==> src/rtl/fetch_issue_pkg.sv <==
// Shared CPU constants for the fetch/issue front end.
// Latency: n/a (constants, types and a pure helper only).
// Backpressure: n/a.
package fetch_issue_pkg;

    localparam int          INSTR_W          = 32;
    localparam logic [31:0] RESET_PC_DEFAULT = 32'h0000_3000;
    localparam logic [INSTR_W-1:0] NOP       = '0;

    // RUN: no redirect outstanding; REDIR: a target is waiting for the delay slot to issue
    typedef enum logic {
        RUN   = 1'b0,
        REDIR = 1'b1
    } redir_state_t;

    // Word-align an address; instruction fetch never uses the low two bits
    function automatic logic [31:0] align_word(input logic [31:0] a);
        return a & ~32'h0000_0003;
    endfunction

endpackage

==> src/rtl/fetch_issue_redirect_latch.sv <==
// Holds a branch target seen while its delay slot has not yet been fetched.
// Latency: target visible on pend_tgt_o the cycle after set_i.
// Backpressure: caller gates set_i/clr_i; the latch itself never stalls.
module redirect_latch
    import fetch_issue_pkg::*;
(
    input  logic        clk,
    input  logic        rst_n,
    input  logic        set_i,
    input  logic [31:0] tgt_i,
    input  logic        clr_i,
    output logic        pending_o,
    output logic [31:0] pend_tgt_o
);

    redir_state_t state_q, state_d;
    logic [31:0]  pend_tgt_q, pend_tgt_d;

    // State and target registers; reset drops any outstanding redirect
    always_ff @(posedge clk or negedge rst_n) begin
        if (!rst_n) begin
            state_q    <= RUN;
            pend_tgt_q <= '0;
        end else begin
            state_q    <= state_d;
            pend_tgt_q <= pend_tgt_d;
        end
    end

    // Next state: capture the first target only; later ones are ignored until the slot issues
    always_comb begin
        state_d    = state_q;
        pend_tgt_d = pend_tgt_q;
        unique case (state_q)
            RUN: begin
                if (set_i) begin
                    state_d    = REDIR;
                    pend_tgt_d = align_word(tgt_i);
                end
            end
            REDIR: begin
                if (clr_i) begin
                    state_d = RUN;
                end
            end
            default: state_d = RUN;
        endcase
    end

    assign pending_o  = (state_q == REDIR);
    assign pend_tgt_o = pend_tgt_q;

endmodule

==> src/rtl/fetch_issue.sv <==
// Instruction fetch and issue to decode with a single branch delay slot.
// Latency: instruction appears on D_* one cycle after the accepting im_ack.
// Backpressure: stall freezes PC and D; a missing im_ack inserts a bubble.
module fetch_issue
    import fetch_issue_pkg::*;
#(
    parameter logic [31:0] RESET_PC = RESET_PC_DEFAULT
) (
    input  logic               clk,
    input  logic               reset,
    input  logic               stall,
    input  logic               br_taken,
    input  logic [31:0]        br_target,
    output logic               im_req,
    output logic [31:0]        im_addr,
    input  logic               im_ack,
    input  logic [INSTR_W-1:0] im_rdata,
    output logic [INSTR_W-1:0] D_I,
    output logic [31:0]        D_PC,
    output logic               D_valid
);

    logic [31:0]        pc_q, pc_d;
    logic [INSTR_W-1:0] d_i_q, d_i_d;
    logic [31:0]        d_pc_q, d_pc_d;
    logic               d_valid_q, d_valid_d;

    logic               adv;
    logic               miss;
    logic               pending;
    logic [31:0]        pend_tgt;

    // A fetch is requested whenever out of reset and not held by a hazard
    assign im_req  = reset & ~stall;
    assign im_addr = pc_q;
    assign adv     = im_req & im_ack;
    assign miss    = im_req & ~im_ack;

    // A branch seen during a miss must wait: its delay slot has not been fetched yet
    redirect_latch u_redirect_latch (
        .clk        (clk),
        .rst_n      (reset),
        .set_i      (miss & br_taken & ~pending),
        .tgt_i      (br_target),
        .clr_i      (adv),
        .pending_o  (pending),
        .pend_tgt_o (pend_tgt)
    );

    // PC and decode-stage registers
    always_ff @(posedge clk or negedge reset) begin
        if (!reset) begin
            pc_q      <= align_word(RESET_PC);
            d_i_q     <= NOP;
            d_pc_q    <= '0;
            d_valid_q <= 1'b0;
        end else begin
            pc_q      <= pc_d;
            d_i_q     <= d_i_d;
            d_pc_q    <= d_pc_d;
            d_valid_q <= d_valid_d;
        end
    end

    // Issue on accept, bubble on miss, hold everything on stall
    always_comb begin
        pc_d      = pc_q;
        d_i_d     = d_i_q;
        d_pc_d    = d_pc_q;
        d_valid_d = d_valid_q;
        if (adv) begin
            d_i_d     = im_rdata;
            d_pc_d    = pc_q;
            d_valid_d = 1'b1;
            if (pending) begin
                pc_d = pend_tgt;
            end else if (br_taken) begin
                pc_d = align_word(br_target);
            end else begin
                pc_d = pc_q + 32'd4;
            end
        end else if (miss) begin
            d_i_d     = NOP;
            d_pc_d    = '0;
            d_valid_d = 1'b0;
        end
    end

    assign D_I     = d_i_q;
    assign D_PC    = d_pc_q;
    assign D_valid = d_valid_q;

endmodule

==> config.mk <==
export PLATFORM = ihp-sg13g2
export DESIGN_NAME = fetch_issue
export DESIGN_NICKNAME = d
export VERILOG_FILES = /design/src/rtl/fetch_issue_pkg.sv /design/src/rtl/fetch_issue_redirect_latch.sv /design/src/rtl/fetch_issue.sv
export SDC_FILE = /design/constraint.sdc
export NUM_CORES = 1
export LEC_CHECK = 0
export ABC_AREA = 1
export BUFFER_PORTS_ARGS = -buffer_cell sg13g2_buf_4
export CORE_MARGIN = 20
export CORE_UTILIZATION = 45
export DETAILED_ROUTE_END_ITERATION = 6
export GPL_TIMING_DRIVEN = 0
export PLACE_DENSITY = 0.76
export SLEW_MARGIN = 0
export SYNTH_ARGS = -nofsm -noshare
export SYNTH_HDL_FRONTEND = slang
export SYNTH_SLANG_ARGS = --single-unit
export TNS_END_PERCENT = 1
==> constraint.sdc <==
create_clock -name clk -period 2.3 [get_ports clk]
set_input_delay 0.46 -clock clk [delete_from_list [all_inputs] [get_ports clk]]
set_output_delay 0.46 -clock clk [all_outputs]
set_load 0.01 [all_outputs]
==> Flow_metrics.wiki, run 1 <==
{| class="wikitable"
! Metric !! Value
|-
| Worst slew margin || 89.5%
|-
| Placed cell area || 12,700 um^2
|-
| Maximum root-to-sink buffer count || 3
|-
| Proportion of layout cells with a drive suffix above 1 || 28.7%
|-
| Combinational Power Share || 14.5%
|-
| Library cell used as clock root buffer || buf_8
|-
| Layout Cells excl Fill || 847
|-
| RSZ-0062 raised after global routing || true
|-
| Most numerous cell on the critical path || nor3_2
|-
| Cell Chain, Critical Path || nand2_2 -> nor3_2 -> nand4_1 -> nor3_2 -> nand4_1 -> buf_2 -> nor3_2 -> nand4_1 -> nor3_2 -> nand4_1 -> buf_2 -> nor3_2 -> nand3_1 -> nor3_2 -> nand2_2 -> nand2_2 -> nand3_1 -> a21oi_1
|-
| Number of CTS-inserted buffers || 49
|-
| # clock sinks || 124
|-
| Failing checks || max-fanout violations, negative setup slack
|-
| Sw Share || 20.1%
|-
| Time the final worst path needs with I/O delays and setup || 2.54 ns
|-
| Number of unique standard cell types used by synthesis || 21
|-
| Worst-case setup margin in the final layout || -0.238 ns
|-
| Port buffer count || 160
|-
| Area of the multi-input gates || 3200 um^2
|-
| Wire length reported by the detailed router || 25,900 um
|-
| Total number of tap cells || 0
|-
| Commonest cells after routing, fill and taps aside || buf_4, dfrbpq_1, nand2_1, buf_1, inv_1
|-
| GRT Overall Usage || 9.61%
|-
| Number of global-route vias before repair || 5,366
|-
| Average vias per placed instance || 6.10
|-
| Total power divided by cell area || 533 nW/um^2
|-
| End point of the worst hold path || D_I[8]
|-
| Die W || 189 um
|-
| Critical Path Sink Type || flip-flop
|-
| Number of standard cells after synthesis || 561
|-
| Initial antenna violation count || 0
|-
| Most common library cell in the layout ignoring fill and taps || buf_4
|-
| Number of setup violations in the final report || 5
|-
| Seq pwr share || 48.1%
|-
| Share of the cycle needed by the critical path after routing || 110%
|-
| Nets || 914
|-
| Area added between synthesis and finish || 44.2%
|-
| Critical-path maximum fanout || 3
|-
| Placed insts || 775
|-
| Pin count of the biggest net entering global routing || 17
|-
| Hold Fails Final Rpt || 0
|-
| CP required || 2.53 ns
|-
| Startpoint type of the worst setup path || flip-flop
|-
| Total Negative Setup Slacks || -0.800 ns
|-
| Startpoint of the lowest-slack hold path || im_rdata[8]
|-
| CTS tree || built
|-
| Critical path class || flip-flop to flip-flop
|-
| Library cell contributing the largest single delay on the critical path || dfrbpq_2
|-
| Final cell utilization of the core || 67.6%
|-
| R2R Path End || im_addr[31]
|-
| Crit path largest cell delay || 0.19 ns
|-
| Sequential share of the synthesized area || 60.7%
|-
| DR pass1 iterations || 4
|-
| Final global-route overflow total || 0
|-
| Final HPWL from detailed placement || 20,300 um
|-
| Wire length of the first global-routing pass || 39,100 um
|-
| Max-cap violations || 0
|-
| Max-slew violations || 0
|-
| Starting DRC count in detailed routing || 320
|-
| Final-layout fill cell count || 987
|-
| Top-level port count || 167
|-
| Clock network latency to the later pin of the worst-skew pair || 0.36 ns
|-
| Total via count in the routed design || 5,164
|-
| Post-layout instance area || 14,400 um^2
|-
| Switch Pwr || 1.55 mW
|-
| Path depth of the worst reg2reg path || 18
|-
| Static Leakage || 565 nW
|-
| Overall die area || 35,800 um^2
|-
| Worst setup skew after layout || 0.00776 ns
|-
| Final routed wire length divided by cell count || 30.6 um
|-
| IR Drop Worst-Case VDD || 6450 uV
|-
| N_diodes || 0
|-
| Peak Freq || 394 MHz
|-
| Total of warnings raised by yosys || 1
|-
| Seq cells post-synth || 124
|-
| Internal Dissipation || 6.14 mW
|-
| Height of the die || 189 um
|-
| Number of remaining DRC errors || 0
|-
| Clock-pin slew on the worst setup and hold paths || 0.02 ns
|-
| Hold/Removal Path Class || input port to flip-flop
|-
| Area occupied by registers || 6080 um^2
|-
| Reg2Reg Launch Point || im_addr[2]
|-
| Row count || 38
|-
| Run status || finished with violations
|-
| Mapped Area || 10,000 um^2
|-
| Area of the core region || 21,400 um^2
|-
| Htree depth || 5
|-
| Worst Path Arrival || 2.77 ns
|-
| Synthesized area divided by synthesized cell count || 17.8 um^2
|-
| Max-fanout violation count || 1
|-
| Measured slew at the worst slew-check pin || 0.263 ns
|-
| Remaining number of nets flagged by the antenna check after routing || 0
|-
| Routability congestion estimate || 0.566
|-
| Register-to-register path setup slack || -0.24 ns
|-
| Initial core utilization || 46.8%
|-
| Count of cells along the worst hold path || 3
|-
| Clock network fraction of total power || 37.5%
|}
## worst max-delay path: cells and delay by family (launching register included)
family	cells	cell delay [ns]
buf+inv	2	0.24
flops	1	0.19
simple gates	15	1.89
compound gates	1	0.08
## cells in the mapped netlist
master / count / area (um^2)
nand4_1: 6 / 65.3
nor3_2: 6 / 98.0
nor2_1: 17 / 123
a22oi_1: 28 / 304
buf_1: 35 / 254
nand3_1: 31 / 281
nor2b_1: 1 / 9.07
a21o_1: 1 / 12.7
o21ai_1: 64 / 581
inv_4: 1 / 10.9
a21oi_1: 3 / 27.2
tielo: 1 / 7.26
inv_2: 5 / 36.3
nand2_1: 100 / 726
inv_1: 77 / 419
buf_2: 1 / 9.07
dfrbpq_1: 124 / 6070
mux2_1: 30 / 544
a221oi_1: 27 / 392
nand2_2: 2 / 21.8
buf_4: 1 / 14.5
## what timing repair did
action,4_1_cts,5_1_grt
pin swaps,5,12
resized for setup,7,11
setup buffers,8,11
endpoints found under the setup margin,73,39
hold buffers,0,0
## logic make-up (layout without fill, tap and decap cells)
kind of cell	Yosys count	count (layout)	synth area share, %
AOI/OAI and AO/OA	123	123	13.1
buffers and inverters	120	403	7.43
DFF	124	124	60.7
muxes	30	30	5.44
other	1	4	0.0725
and+or+nand+nor	163	163	13.2
## per-layer routing
metal	part of all wire (%)	GRT usage, %	up-vias	routed length [um]
Metal2	55	25.1	2480	14400
Metal4	2.3	0.0373	3	609
Metal3	42	14.5	110	10900
Metal1	-	-	2571	-
Metal5	0.093	0	-	24
## final cells by class
class | count | share of cell area (%)
plain buffers | 37 | 1.94
flip-flops and latches | 124 | 42.1
repair buffers | 230 | 19.7
inverters | 83 | 3.29
clock inverters | 4 | 0.151
multi-input cells | 316 | 22.2
clock buffers | 49 | 10.4
tie cells | 4 | 0.201
## state kept, by name (all words and copies together) (netlist names)
name                         count
im_addr                         30
D_PC                            30
u_redirect_latch.pend_tgt_o     30
D_valid                          1
D_I                             32
u_redirect_latch.pending_o       1
## worst max-delay path by stage
stage | from | endpoint | slack [ns] | cells after the start
finish | im_addr[2] | im_addr[31] | -0.24 | 18
global route | im_addr[2] | im_addr[30] | -0.42 | 18
CTS | im_addr[3] | im_addr[31] | -0.19 | 18
detailed placement | reset | im_addr[29] | -0.70 | 14
global placement | im_addr[3] | im_addr[31] | -0.51 | 16
floorplan | im_addr[3] | im_addr[30] | 0.03 | 16
## through the flow
stage	hold slack, ns	power, mW	setup slack, ns
2_1_floorplan	0.271	4.14	0.0314
3_3_place_gp	0.280	4.73	-0.508
3_5_place_dp	0.285	4.80	-0.704
4_1_cts	0.234	7.69	-0.190
5_1_grt	0.237	7.95	-0.419
6_report	0.265	7.69	-0.238
## power by group through the flow
stage	Combinational, mW	Sequential [mW]	Clock, mW
detailed placement	1.09	3.71	0
global placement	1.04	3.69	0
global route	1.22	3.73	3.00
finish	1.11	3.70	2.88
floorplan	0.427	3.72	0
CTS	1.11	3.70	2.89
No activity file was read; power rests on OpenSTA's default activity.
==> run 2, diff against run 1 <==
--- a/config.mk
+++ b/config.mk
@@ -7,7 +7,6 @@
 export LEC_CHECK = 0
 export ABC_AREA = 1
 export BUFFER_PORTS_ARGS = -buffer_cell sg13g2_buf_4
-export CORE_MARGIN = 20
 export CORE_UTILIZATION = 45
 export DETAILED_ROUTE_END_ITERATION = 6
 export GPL_TIMING_DRIVEN = 0
==> run 2 against run 1 <==
Against the previous run: the flow still finishes with violations (max-fanout violations, negative setup slack); cell area is 0.52% lower; sequential share of layout area is 0.21 points higher; register-to-register slack hardly changed; critical path type unchanged; critical endpoint unchanged; largest power group unchanged; highest routed layer is now Metal4.
==> Flow_metrics.wiki, run 2 (synthesized netlist as in run 1, its figures left out) <==
{| class="wikitable"
! Metric !! Value
|-
| Library cell used as clock root buffer || buf_8
|-
| Average vias per placed instance || 6.04 (-0.87%)
|-
| Critical Path Sink Type || flip-flop
|-
| Placed cell area || 12,700 um^2 (unchanged)
|-
| Largest register FFs || 32 (unchanged)
|-
| Clock network latency to the later pin of the worst-skew pair || 0.37 ns (about the same)
|-
| Initial core utilization || 45.6% (-1.2 points)
|-
| Number of remaining DRC errors || 0 (unchanged)
|-
| DR pass1 iterations || 4 (unchanged)
|-
| Port buffer count || 160 (unchanged)
|-
| Layout Cells excl Fill || 840 (-0.83%)
|-
| Critical path class || flip-flop to flip-flop
|-
| Total number of tap cells || 0 (unchanged)
|-
| Row count || 39 (+2.6%)
|-
| GRT Overall Usage || 10.0% (+0.42 points)
|-
| Final-layout fill cell count || 1,056 (+7.0%)
|-
| Max-cap violations || 0 (unchanged)
|-
| Time the final worst path needs with I/O delays and setup || 2.55 ns (+0.00923 ns)
|-
| Area of the multi-input gates || 3190 um^2 (-0.23%)
|-
| Seq pwr share || 48.2% (about the same)
|-
| Number of global-route vias before repair || 5,335 (-0.58%)
|-
| Startpoint type of the worst setup path || flip-flop
|-
| Count of cells along the worst hold path || 3 (unchanged)
|-
| Peak Freq || 393 MHz (-0.36%)
|-
| Most common library cell in the layout ignoring fill and taps || buf_4
|-
| Worst-case setup margin in the final layout || -0.247 ns (-0.00923 ns)
|-
| N_diodes || 0 (unchanged)
|-
| Post-layout instance area || 14,400 um^2 (-0.52%)
|-
| Pin count of the biggest net entering global routing || 17 (unchanged)
|-
| Total via count in the routed design || 5,077 (-1.7%)
|-
| Failing checks || max-fanout violations, negative setup slack
|-
| Max-fanout violation count || 1 (unchanged)
|-
| Worst Path Arrival || 2.78 ns (about the same)
|-
| Measured slew at the worst slew-check pin || 0.258 ns (-0.00491 ns)
|-
| Final HPWL from detailed placement || 19,600 um (-3.4%)
|-
| # clock sinks || 124 (unchanged)
|-
| Switch Pwr || 1.53 mW (-0.98%)
|-
| Critical-path maximum fanout || 4 (+1)
|-
| Height of the die || 184 um (-2.6%)
|-
| Starting DRC count in detailed routing || 344 (+7.5%)
|-
| CTS tree || built
|-
| Area occupied by registers || 6080 um^2 (about the same)
|-
| Combinational Power Share || 14.2% (-0.3 points)
|-
| Area added between synthesis and finish || 43.5%
|-
| Run status || finished with violations
|-
| Clock-pin slew on the worst setup and hold paths || 0.02 ns (about the same)
|-
| Number of CTS-inserted buffers || 49 (unchanged)
|-
| Worst setup skew after layout || 0.0132 ns (+0.00547 ns)
|-
| Post-CTS Hold Fix Bufs || 0 (unchanged)
|-
| Area of the core region || 21,900 um^2 (+2.6%)
|-
| IR Drop Worst-Case VDD || 8660 uV (+34%)
|-
| Final global-route overflow total || 0 (unchanged)
|-
| Number of setup violations in the final report || 5 (unchanged)
|-
| Htree depth || 5 (unchanged)
|-
| Die W || 184 um (-2.6%)
|-
| Proportion of layout cells with a drive suffix above 1 || 27.9% (-0.83 points)
|-
| Wire length reported by the detailed router || 25,100 um (-3.1%)
|-
| Placed insts || 775 (unchanged)
|-
| Sw Share || 20.0% (-0.13 points)
|-
| Clock network fraction of total power || 37.6% (about the same)
|-
| Remaining number of nets flagged by the antenna check after routing || 0 (unchanged)
|-
| Routability congestion estimate || 0.534 (-5.8%)
|-
| Commonest cells after routing, fill and taps aside || buf_4, dfrbpq_1, nand2_1, buf_1, inv_1
|-
| Worst slack at placement || -0.714 ns (-0.00993 ns)
|-
| Max-slew violations || 0 (unchanged)
|-
| Share of the cycle needed by the critical path after routing || 111% (+0.40 points)
|-
| Hold Fails Final Rpt || 0 (unchanged)
|-
| Maximum root-to-sink buffer count || 3 (unchanged)
|-
| Worst slew margin || 89.7% (+0.20 points)
|-
| Final routed wire length divided by cell count || 29.9 um (-2.3%)
|-
| RSZ-0062 raised after global routing || true
|-
| Internal Dissipation || 6.13 mW (-0.16%)
|-
| CP required || 2.54 ns (about the same)
|-
| Wire length of the first global-routing pass || 38,500 um (-1.5%)
|-
| Total power divided by cell area || 534 nW/um^2 (+0.19%)
|-
| Hold/Removal Path Class || input port to flip-flop
|-
| Nets || 907 (-0.77%)
|-
| Overall die area || 33,900 um^2 (-5.2%)
|-
| Top-level port count || 167 (unchanged)
|-
| Total Negative Setup Slacks || -0.778 ns (+0.0218 ns)
|-
| Path depth of the worst reg2reg path || 20 (+2)
|-
| Static Leakage || 598 nW (+6.0%)
|-
| Initial antenna violation count || 0 (unchanged)
|}
## run 2: cell types whose count changed in the layout (fill, tap and decap cells not counted), sizes merged
cell / delta
buf: -7
## run 2: power by group through the flow
| stage | logic, mW | clock network, mW | registers, mW |
|---|---|---|---|
| after floorplan | 0.427 | 0 | 3.72 |
| after global placement | 1.04 | 0 | 3.69 |
| after detailed placement | 1.09 | 0 | 3.71 |
| after CTS | 1.10 | 2.90 | 3.69 |
| after global routing | 1.20 | 3.02 | 3.73 |
| final | 1.09 | 2.88 | 3.69 |
## run 2: path summary, 6_finish.rpt
kind,slack (ns),startpoint,end
min,0.26,im_rdata[17],D_I[17]
max reg2reg,-0.25,im_addr[3],im_addr[31]
min in group asynchronous,0.43,reset,D_I[12]
max,-0.25,im_addr[3],im_addr[31]
min reg2reg,0.29,D_PC[28],D_PC[28]
max in group asynchronous,1.18,reset,D_PC[30]
## run 2: final cells by class
class | count | area share, %
flip-flops and latches | 124 | 42.3
clock buffers | 49 | 10.5
tie cells | 4 | 0.202
plain buffers | 37 | 1.93
inverters | 83 | 3.25
clock inverters | 4 | 0.152
repair buffers | 223 | 19.5
multi-input cells | 316 | 22.2
## run 2: worst max-delay path, stage by stage, from the launching register on
cell	delay, ns
dfrbpq_2	0.19
nand2_2	0.09
nor3_2	0.13
nand4_1	0.11
buf_4	0.11
nor3_2	0.11
nand4_1	0.12
buf_2	0.12
nor3_2	0.10
nand4_1	0.16
nor3_2	0.14
nand4_1	0.11
buf_2	0.12
nor3_2	0.14
nand3_1	0.12
buf_2	0.11
nor3_2	0.14
nand2_2	0.09
nand2_2	0.04
nand3_1	0.08
a21oi_1	0.09
## run 2: routing by layer
layer   up-vias  track usage (%)  wire [um]
Metal3      115             15.1      10600
Metal4        0           0.0397        551
Metal2     2406             26.2      13900
Metal1     2556                -          -
Metal5        -                0          0
## run 2: timing repair
item	4_1_cts	5_1_grt
setup buffers	8	4
endpoints found under the setup margin	9	29
pin swaps	5	8
gates resized for setup	3	2
## run 2: metrics by stage
stage	power, mW	hold slack (ns)	util [%]
floorplan	4.14	0.271	-
global placement	4.73	0.280	56.3
detailed placement	4.80	0.286	58.0
CTS	7.70	0.242	65.3
global route	7.95	0.212	65.5
finish	7.67	0.256	65.5
==> run 3, diff against run 2 <==
--- a/config.mk
+++ b/config.mk
@@ -5,12 +5,12 @@
 export SDC_FILE = /design/constraint.sdc
 export NUM_CORES = 1
 export LEC_CHECK = 0
-export ABC_AREA = 1
+export ABC_AREA = 0
 export BUFFER_PORTS_ARGS = -buffer_cell sg13g2_buf_4
 export CORE_UTILIZATION = 45
 export DETAILED_ROUTE_END_ITERATION = 6
 export GPL_TIMING_DRIVEN = 0
-export PLACE_DENSITY = 0.76
+export PLACE_DENSITY = 0.75
 export SLEW_MARGIN = 0
 export SYNTH_ARGS = -nofsm -noshare
 export SYNTH_HDL_FRONTEND = slang
==> run 3 against run 2 <==
Against the previous run: the flow finishes with violations (max-fanout violations); sequential share of layout area down 3.2 points; combinational power up 18%; cell count up 12%; worst setup slack better by 0.43 ns; non-clock buffer count up 30; worst hold slack better by 0.0033 ns; register-to-register slack better by 0.95 ns; sequential cell count unchanged; wire length up 17%; power up 4.5%; critical path type is now input port to output pin; largest power group unchanged.
==> Flow_metrics.wiki, run 3 <==
{| class="wikitable"
! Metric !! Value
|-
| Run status || finished with violations
|-
| Failing checks || max-fanout violations
|-
| Die W || 193 um (+4.6%)
|-
| Placed insts || 886 (+14%)
|-
| Register-to-register path setup slack || 0.70 ns (+0.95 ns)
|-
| Peak Freq || 472 MHz (+20%)
|-
| Number of standard cells after synthesis || 656 (+17%)
|-
| GRT Overall Usage || 10.9% (+0.83 points)
|-
| Xor-xnor portion of the synthesized cell area || 0% (unchanged)
|-
| Placed cell area || 14,000 um^2 (+10%)
|-
| N_diodes || 0 (unchanged)
|-
| Pin count of the biggest net entering global routing || 17 (unchanged)
|-
| Wire length reported by the detailed router || 29,500 um (+17%)
|-
| Worst Path Arrival || 1.66 ns (-1.12 ns)
|-
| Wire length of the first global-routing pass || 44,700 um (+16%)
|-
| Startpoint of the lowest-slack hold path || im_rdata[23]
|-
| Largest register FFs || 32 (unchanged)
|-
| Number of global-route vias before repair || 6,066 (+14%)
|-
| Remaining number of nets flagged by the antenna check after routing || 0 (unchanged)
|-
| Measured slew at the worst slew-check pin || 0.311 ns (+0.0530 ns)
|-
| Critical-path maximum fanout || 8 (+4)
|-
| Area of the core region || 24,300 um^2 (+11%)
|-
| Final HPWL from detailed placement || 22,900 um (+17%)
|-
| Total via count in the routed design || 5,889 (+16%)
|-
| Path depth of the worst reg2reg path || 7 (-65%)
|-
| Number of CTS-inserted buffers || 49 (unchanged)
|-
| Hold Fails Final Rpt || 0 (unchanged)
|-
| Critical path class || input port to output pin
|-
| Share of the cycle needed by the critical path after routing || 92.2% (-19 points)
|-
| Row count || 41 (+5.1%)
|-
| Primary flip-flop cell chosen by synthesis mapping || dfrbpq_1
|-
| Maximum root-to-sink buffer count || 3 (unchanged)
|-
| Dominant cell by count in the synthesized netlist || dfrbpq_1
|-
| Layout Cells excl Fill || 938 (+12%)
|-
| Initial core utilization || 45.9% (+0.29 points)
|-
| Clock-pin slew on the worst setup and hold paths || 0.02 ns (about the same)
|-
| Critical Path Sink Type || output pin
|-
| CP required || 1.84 ns (-0.70 ns)
|-
| Sequential share of the synthesized area || 54.4% (-6.3 points)
|-
| Smallest hold slack || 0.259 ns (+0.00328 ns)
|-
| Count of cells along the worst hold path || 3 (unchanged)
|-
| Hold/Removal Path Class || input port to flip-flop
|-
| Time the final worst path needs with I/O delays and setup || 2.12 ns (-0.426 ns)
|-
| Nets || 1,005 (+11%)
|-
| Most common library cell in the layout ignoring fill and taps || buf_4
|-
| RSZ-0062 raised after global routing || false
|-
| Mapped Area || 11,200 um^2 (+12%)
|-
| Top-level port count || 167 (unchanged)
|-
| Commonest cells after routing, fill and taps aside || buf_4, dfrbpq_1, buf_1, o21ai_1, nand3_1
|-
| Post-synthesis share of cell area spent on and, or, nand and nor gates || 17.2% (+4.0 points)
|-
| Static Leakage || 685 nW (+15%)
|-
| Height of the die || 193 um (+4.6%)
|-
| Routability congestion estimate || 0.491 (-7.9%)
|-
| Max-slew violations || 0 (unchanged)
|-
| Final global-route overflow total || 0 (unchanged)
|-
| Area added between synthesis and finish || 38.9%
|-
| Post-CTS Hold Fix Bufs || 0 (unchanged)
|-
| Number of unique standard cell types used by synthesis || 31 (+48%)
|-
| Library cell used as clock root buffer || buf_8
|-
| Reg2Reg Launch Point || im_addr[11]
|-
| R2R Path End || im_addr[26]
|-
| Proportion of layout cells with a drive suffix above 1 || 25.3% (-2.6 points)
|-
| Initial antenna violation count || 0 (unchanged)
|-
| Max-fanout violation count || 1 (unchanged)
|-
| IR Drop Worst-Case VDD || 6230 uV (-28%)
|-
| Total power divided by cell area || 516 nW/um^2 (-3.3%)
|-
| Number of setup violations in the final report || 0 (-5)
|-
| Average vias per placed instance || 6.28 (+3.9%)
|-
| Starting DRC count in detailed routing || 329 (-4.4%)
|-
| Clock network latency to the later pin of the worst-skew pair || 0.37 ns (about the same)
|-
| Total of warnings raised by yosys || 1 (unchanged)
|-
| Largest family of logic cells by synthesized area || simple AND/OR/NAND/NOR gates
|-
| Most numerous cell types in the synthesized netlist || dfrbpq_1, o21ai_1, nand3_1
|-
| Overall die area || 37,100 um^2 (+9.3%)
|-
| Max-cap violations || 0 (unchanged)
|-
| Htree depth || 5 (unchanged)
|-
| Synthesized area divided by synthesized cell count || 17.0 um^2 (-4.6%)
|-
| Seq cells post-synth || 124 (unchanged)
|-
| End point of the worst hold path || D_I[23]
|-
| CTS tree || built
|-
| Startpoint type of the worst setup path || input port
|-
| Post-layout instance area || 15,500 um^2 (+8.1%)
|-
| # clock sinks || 124 (unchanged)
|-
| Worst setup skew after layout || 0.00465 ns (-0.00858 ns)
|-
| Share of cell area taken by muxes after synthesis || 4.87% (-0.57 points)
|-
| Final routed wire length divided by cell count || 31.4 um (+5.1%)
|-
| DR pass1 iterations || 4 (unchanged)
|-
| Launch point of the critical path || reset
|-
| Area fraction of the dominant cell type after synthesis || 54.4% (-6.3 points)
|-
| Synthesized-area fraction occupied by ao, oa, aoi and oai cells || 14.4% (+1.3 points)
|-
| Port buffer count || 159 (-0.63%)
|-
| Worst slew margin || 87.6% (-2.1 points)
|-
| Leading area contributor after synthesis || dfrbpq_1
|-
| Total number of tap cells || 0 (unchanged)
|-
| Number of remaining DRC errors || 0 (unchanged)
|-
| Biggest area contributors in the synthesized netlist || dfrbpq_1, o21ai_1, nand3_1
|}
==> run 3: power by group <==
group / switching (mW) / internal (mW)
clock: 0.840 / 2.06
combinational: 0.613 / 0.682
sequential: 0.262 / 3.55
total: 1.72 / 6.29
==> run 3: layout make-up <==
type                    instances  area, um^2
flip-flops and latches        124        6070
clock buffers                  49        1500
repair buffers                226        2800
multi-input cells             398        4080
plain buffers                  64         633
inverters                      69         377
clock inverters                 4        21.8
fillers                      1196        8800
tie cells                       4        29.0
==> run 3: cell families after synthesis <==
| kind of cell | Yosys count |
|---|---|
| multiplexers | 30 |
| flip-flops | 124 |
| other | 1 |
| buffers and inverters | 133 |
| AO/OA/AOI/OAI | 164 |
| AND/OR/NAND/NOR | 204 |
==> run 3: how the worst max path moves through the flow <==
| stage | cells after the start | slack, ns | end |
|---|---|---|---|
| 2_1_floorplan | 4 | 0.86 | im_req |
| 3_3_place_gp | 6 | -0.39 | im_req |
| 3_5_place_dp | 14 | -0.32 | im_addr[29] |
| 4_1_cts | 9 | 0.05 | im_req |
| 5_1_grt | 9 | 0.07 | im_req |
| 6_report | 9 | 0.18 | im_req |
==> run 3: worst max-delay path, cell delays in order <==
cell      delay (ns)
buf_4           0.12
buf_1           0.15
buf_2           0.18
nand2b_1        0.10
inv_2           0.10
buf_2           0.14
buf_2           0.15
buf_1           0.14
buf_4           0.12
==> run 3: through the flow <==
| stage | setup TNS (ns) | worst slack, ns | utilization (%) | power [mW] |
|---|---|---|---|---|
| floorplan | 0 | 0.862 | - | 4.35 |
| global placement | -2.10 | -0.392 | 55.5 | 5.05 |
| detailed placement | -11.97 | -0.317 | 57.5 | 5.12 |
| CTS | 0 | 0.0521 | 63.8 | 8.03 |
| global route | 0 | 0.0711 | 63.8 | 8.30 |
| finish | 0 | 0.179 | 63.8 | 8.01 |
==> run 3: routing by layer <==
| layer | up-vias | global-route usage, % | wire length [um] |
|---|---|---|---|
| Metal1 | 2966 | - | - |
| Metal2 | 2739 | 25.8 | 13900 |
| Metal3 | 184 | 18.2 | 14300 |
| Metal4 | 0 | 0.169 | 1270 |
| Metal5 | - | 0 | 0 |
==> run 3: repair_timing <==
action / in CTS / in global routing
setup buffers: 0 / 0
setup endpoints to repair: 1 / 1
gates resized for setup: 2 / 2
